==> src/rtl/debug_pkg.sv <==
// Constants shared by the debug link: snapshot geometry, frame header byte and
// the transmitter's state encodings.
package debug_pkg;

  localparam int DATA_W  = 1376;
  localparam int N_BYTES = DATA_W / 8;
  localparam int CNT_W   = 8;

  localparam logic [CNT_W-1:0] N_BYTES_C = CNT_W'(N_BYTES);
  localparam logic [7:0]       HEADER    = 8'hA5;

  // IDLE is all-zero; every active state owns one bit.
  localparam logic [4:0] ST_IDLE = 5'b00000;
  localparam logic [4:0] ST_HDR  = 5'b00001;
  localparam logic [4:0] ST_DATA = 5'b00010;
  localparam logic [4:0] ST_WAIT = 5'b00100;
  localparam logic [4:0] ST_CHK  = 5'b01000;
  localparam logic [4:0] ST_DONE = 5'b10000;

endpackage

==> src/rtl/debug_frame_tx.sv <==
// Debug link transmitter: captures a datapath snapshot on start and streams it to
// the UART as header, LSB-first data bytes and an XOR checksum of the data bytes.
module debug_frame_tx
  import debug_pkg::*;
(
  input  logic              clk,
  input  logic              reset,
  input  logic              start,
  input  logic [DATA_W-1:0] DataPath_bus,
  input  logic              tx_done_tick,
  output logic              tx_write,
  output logic [7:0]        tx_bus,
  output logic              busy,
  output logic              done
);

  logic [4:0]        state;
  logic [CNT_W-1:0]  cnt;
  logic [7:0]        chk;
  logic              chk_sent;
  logic [DATA_W-1:0] snap;
  logic [7:0]        cur_byte;

  assign cur_byte = snap[{cnt, 3'b000} +: 8];

  // Outputs are loaded on the transition into HDR/DATA/CHK/DONE so that each
  // tx_write pulse lines up with the state that owns it.
  always_ff @(posedge clk or posedge reset) begin
    if (reset) begin
      state    <= ST_IDLE;
      cnt      <= '0;
      chk      <= '0;
      chk_sent <= 1'b0;
      snap     <= '0;
      tx_write <= 1'b0;
      tx_bus   <= 8'h00;
      busy     <= 1'b0;
      done     <= 1'b0;
    end else begin
      case (state)
        ST_IDLE: begin
          if (start) begin
            snap     <= DataPath_bus;
            cnt      <= '0;
            chk      <= '0;
            chk_sent <= 1'b0;
            tx_write <= 1'b1;
            tx_bus   <= HEADER;
            busy     <= 1'b1;
            state    <= ST_HDR;
          end
        end
        ST_HDR, ST_DATA, ST_CHK: begin
          tx_write <= 1'b0;
          state    <= ST_WAIT;
        end
        ST_WAIT: begin
          if (tx_done_tick) begin
            if (cnt < N_BYTES_C) begin
              tx_write <= 1'b1;
              tx_bus   <= cur_byte;
              chk      <= chk ^ cur_byte;
              cnt      <= cnt + 1'b1;
              state    <= ST_DATA;
            end else if (!chk_sent) begin
              tx_write <= 1'b1;
              tx_bus   <= chk;
              chk_sent <= 1'b1;
              state    <= ST_CHK;
            end else begin
              done  <= 1'b1;
              state <= ST_DONE;
            end
          end
        end
        ST_DONE: begin
          done  <= 1'b0;
          busy  <= 1'b0;
          state <= ST_IDLE;
        end
        default: begin
          tx_write <= 1'b0;
          busy     <= 1'b0;
          done     <= 1'b0;
          state    <= ST_IDLE;
        end
      endcase
    end
  end

endmodule

==> config.mk <==
export PLATFORM = ihp-sg13g2
export DESIGN_NAME = debug_frame_tx
export DESIGN_NICKNAME = d
export VERILOG_FILES = /design/src/rtl/debug_pkg.sv /design/src/rtl/debug_frame_tx.sv
export SDC_FILE = /design/constraint.sdc
export NUM_CORES = 2
export LEC_CHECK = 0
export ABC_AREA = 0
export BUFFER_PORTS_ARGS = -buffer_cell sg13g2_buf_2
export CAP_MARGIN = 5
export CORE_MARGIN = 20
export CORE_UTILIZATION = 43
export CTS_CLUSTER_SIZE = 8
export DETAILED_ROUTE_END_ITERATION = 6
export PLACE_DENSITY = 0.66
export SLEW_MARGIN = 10
export SYNTH_ARGS = -nofsm -noshare
export SYNTH_HDL_FRONTEND = slang
export SYNTH_SLANG_ARGS = --single-unit
==> constraint.sdc <==
create_clock -name clk -period 35.7 [get_ports clk]
set_input_delay 7.14 -clock clk [delete_from_list [all_inputs] [get_ports clk]]
set_output_delay 7.14 -clock clk [all_outputs]
set_load 0.05 [all_outputs]
Word-level counts from Yosys, hierarchy flattened:

Index checks and enable logic that the tools add are counted.

* bits in registers: 1409
* output and inout port bits: 11
* input port bits: 1380
* word-level logic and storage cells: 71

* reductions and logical operators: 13
* bitwise gates (word level): 4
* $add $sub $neg: 1
* shift-type cells: 1
* equality and inequality tests: 11
* multiplexer cells: 31
* magnitude comparators: 1

Operators with widths (count)
* $shiftx 1376x12->8: 1
* $mux 8: 9
* $pmux 8 s2: 3
* $mux 5: 4
* $reduce_and 4->1: 5
* $pmux 5 s3: 1
* $mux 1: 10
* $ne 2x2->1 const B: 5
* $add 8x1->8 const B: 1
* $lt 8x8->1 const B: 1
* $reduce_or 4->1: 2
* $xor 8x8->8: 1
* $pmux 1 s2: 3
* $reduce_and 2->1: 3
* $eq 5x1->1 const B: 1
* $eq 5x2->1 const B: 1
* $eq 5x3->1 const B: 1
* $eq 5x4->1 const B: 1
* $eq 5x5->1 const B: 1
* $logic_not 5->1: 1
* $ne 3x3->1 const B: 1
* $not 1->1: 3
* $pmux 1 s3: 1
* $reduce_or 3->1: 1
* $reduce_bool 2->1: 1

Logic depth before layout (Yosys ltp):

* depth after elaboration: 5
* mapped depth: 13

Worst setup path before layout:

Ideal clock, no wire load.

* kind: input -> register
* start point: input port tx_done_tick
* end point: register chk[3]
* cell stages on the path: 9
* setup time: 0.124 ns
* setup slack: 27.635 ns
* arrival time: 7.941 ns
* path through: and2_1 -> buf_1 -> o21ai_1 -> a21o_1 -> buf_2 -> buf_4 -> nor2b_1 -> a21o_1 -> or4_1

* word-level cells in the longest chain between the ends: 2

Ends and longest elaborated chain
* start: declaration: line debug_frame_tx.sv:10 `input logic tx_done_tick,`
* $ne 2x2->1 (no line)
* $reduce_and 4->1 (no line)
* end signal: assignment: line debug_frame_tx.sv:62 `chk <= chk ^ cur_byte;`
* end: declaration: line debug_frame_tx.sv:19 `logic [7:0] chk;`

No other way between the ends.
A chain may end at the register's enable or synchronous reset.

Worst setup path in the final report:

* start point: input port start
* end point: register snap[1220]

* word-level cells in the longest chain between the ends: 1

Ends and longest elaborated chain
* start: declaration: line debug_frame_tx.sv:8 `input logic start,`
* $reduce_and 2->1 (no line)
* end signal: assignment: line debug_frame_tx.sv:43 `snap <= DataPath_bus;`
* end: declaration: line debug_frame_tx.sv:21 `logic [DATA_W-1:0] snap;`

No other way between the ends.

==> results.ini <==
[run_status]
status = finished, violations left
violations = max-fanout violations

[cells_and_area]
n_antenna_cell = 0
final_cell_mix = mux2_1 (1478), dfrbpq_1 (1409), buf_2 (1390), buf_1 (637), mux4_1 (318)
syn2layout_area_growth_pct = 17.6
final_common_cell = mux2_1
final_cell_area_sq_um = 142000
fin_nets = 7445
drive_gt1_share_pct = 27.2
finalNonFillerCells = 6080

[global_route]
grt_usage_pct = 13.5
antenna_found_initial = 12
grt_max_degree = 17
metal2_usage_pct = 30.4
overflow = 0
grt_pass1_wl_mm = 471
metal4_usage_pct = 0.253
metal3_usage_pct = 23.9
grt_pass1_vias = 47100
busiest_layer = Metal2

[placement]
portBuffers = 1390
post-dp-hpwl_mm = 296
placed_area_sq_um = 131000
dp_slack_ns = 25.46
place_congestion = 0.699
dp_cells = 5837

[floorplan]
core_sq_um = 278000
taps = 0
rows = 139
chipHeight_um = 570
initial_core_util_pct = 43.4
ioPinCount = 1391
chipWidth_um = 570
dieArea_sq_um = 325000

[critical_path]
criticalPathCategory = in -> reg
path_max_fanout = 8
worstPathArrival_ns = 10.15
start_kind = primary input
crit_path_end_kind = register
worstPathRequired_ns = 36.01

[sta]
slew_headroom_pct = 65.3
fin_tns_setup_ns = 0
fin_crit_ns = 9.84
fin_skew_ns = 0.0584
fmax_mhz = 102
drv_fanout = 1
fin_crit_sh_pct = 27.6
final-max-slew-violation-count = 0
rsz0062_at_grt = false
setup-violations-final = 0
setup_slack_ns = 25.86
worst_pin_slew_ns = 0.871
finalHoldViolations = 0

[pwr]
ir_drop_mv = 0.512
finalPower_mw = 6.85
power_density_nw_per_um2 = 48.2
power.leakage_nw = 9700

[synth]
ys_ff_latch = 1409
synth.net_count = 5524
syn_area_sq_um = 121000
syn_avg_cell_area_sq_um = 29.1
ys_seq_area_share_pct = 57.1
synthCells = 4144
synth-main-ff-cell = dfrbpq_1
synth_warnings = 1
ys_types = 38

[cts]
cts_resized = 0
cts_tree = done
clk_path_buf_depth = 4
cts_hold_buffers = 0
cts_buffers = 226
clk_pin_slew_ns = 0.03
ctsHtreeMaxLevel = 5
clk_latency_ns = 0.48
cts_setup_buffers = 0
cts_root_buffer = buf_16
cts_sinks = 1409

[routing]
via_per_inst = 7.09
drtIter0Drc = 2649
drc = 0
wirelength_mm = 353
vias = 43100
wire_per_inst_um = 58.1
ant_nets = 0
firstDrtPassIters = 5

[flow_run]
drv_cap = 0

[hold_path]
hp-class = reg -> reg

==> through the flow <==
step	hold WS, ns	utilization [%]
final	0.265	51.1
after global routing	0.252	51.1
after CTS	0.254	51.1
after detailed placement	0.251	47.1
after global placement	0.248	47.1
after floorplan	0.239	-
==> report_power, final <==
part / total, mW / internal [mW] / switching, mW
Clock: 1.49 / 0.986 / 0.501
Sequential: 3.51 / 3.22 / 0.294
Combinational: 1.84 / 1.08 / 0.758
==> worst max-delay path, cell delays in order <==
cell	delay (ns)
buf_2	0.11
nor2b_1	0.15
nand2_1	0.17
inv_2	0.12
buf_1	0.19
buf_1	0.24
buf_1	0.20
buf_1	0.22
buf_1	0.22
buf_1	0.23
buf_1	0.23
buf_1	0.22
buf_1	0.25
buf_1	0.24
mux2_1	0.21
==> final timing paths <==
check | from | endpoint | depth (start not counted) | slack [ns]
setup / recovery | start | snap[1220] | 15 | 25.86
hold / removal | chk_sent | state[3] | 1 | 0.27
setup reg to reg | cnt[1] | tx_bus[7] | 12 | 31.94
hold reg to reg | chk_sent | state[3] | 1 | 0.27
max in group asynchronous | reset | snap[381] | 12 | 26.50
min in group asynchronous | reset | snap[192] | 3 | 7.17
==> cells by family after synthesis <==
kind of cell    synth area share (%)
compound gates                  2.15
xor+xnor                      0.0721
buf+inv                         5.88
flops                           57.1
mux                             32.2
simple gates                    2.52
==> metal layers <==
metal / up-vias / wire length [um] / part of all wire, %
Metal3: 913 / 173000 / 49
Metal4: 26 / 8430 / 2.4
Metal5: - / 339 / 0.096
Metal2: 21300 / 172000 / 49
Metal1: 20800 / - / -
==> final cells by class <==
cell class	count	area [sq um]
Inverter	18	103
Multi-Input combinational cell	2383	44700
Clock inverter	1	5.44
Clock buffer	242	11000
Sequential cell	1409	69000
Timing Repair Buffer	2027	17200
Fill cell	14300	136000
==> cell usage after synthesis (30+ instances only) <==
cell type | count | area (sq um)
buf_4 | 47 | 682
mux2_1 | 1478 | 26800
nor2_1 | 49 | 356
a22oi_1 | 79 | 857
mux4_1 | 318 | 12100
a21oi_1 | 46 | 417
buf_8 | 214 | 5050
and2_1 | 30 | 272
nand3_1 | 50 | 454
nand2b_1 | 55 | 499
buf_2 | 31 | 281
a221oi_1 | 35 | 508
dfrbpq_1 | 1409 | 69000
nand2_1 | 54 | 392
o21ai_1 | 61 | 553
==> state kept, by name, summed over array words and instances (netlist names) <==
signal and cells:
snap 1376, chk 8, cnt 8, tx_bus 8, state 5, busy 1, chk_sent 1, done 1
tx_write 1
Note: power is estimated with default switching activity, not from simulation.
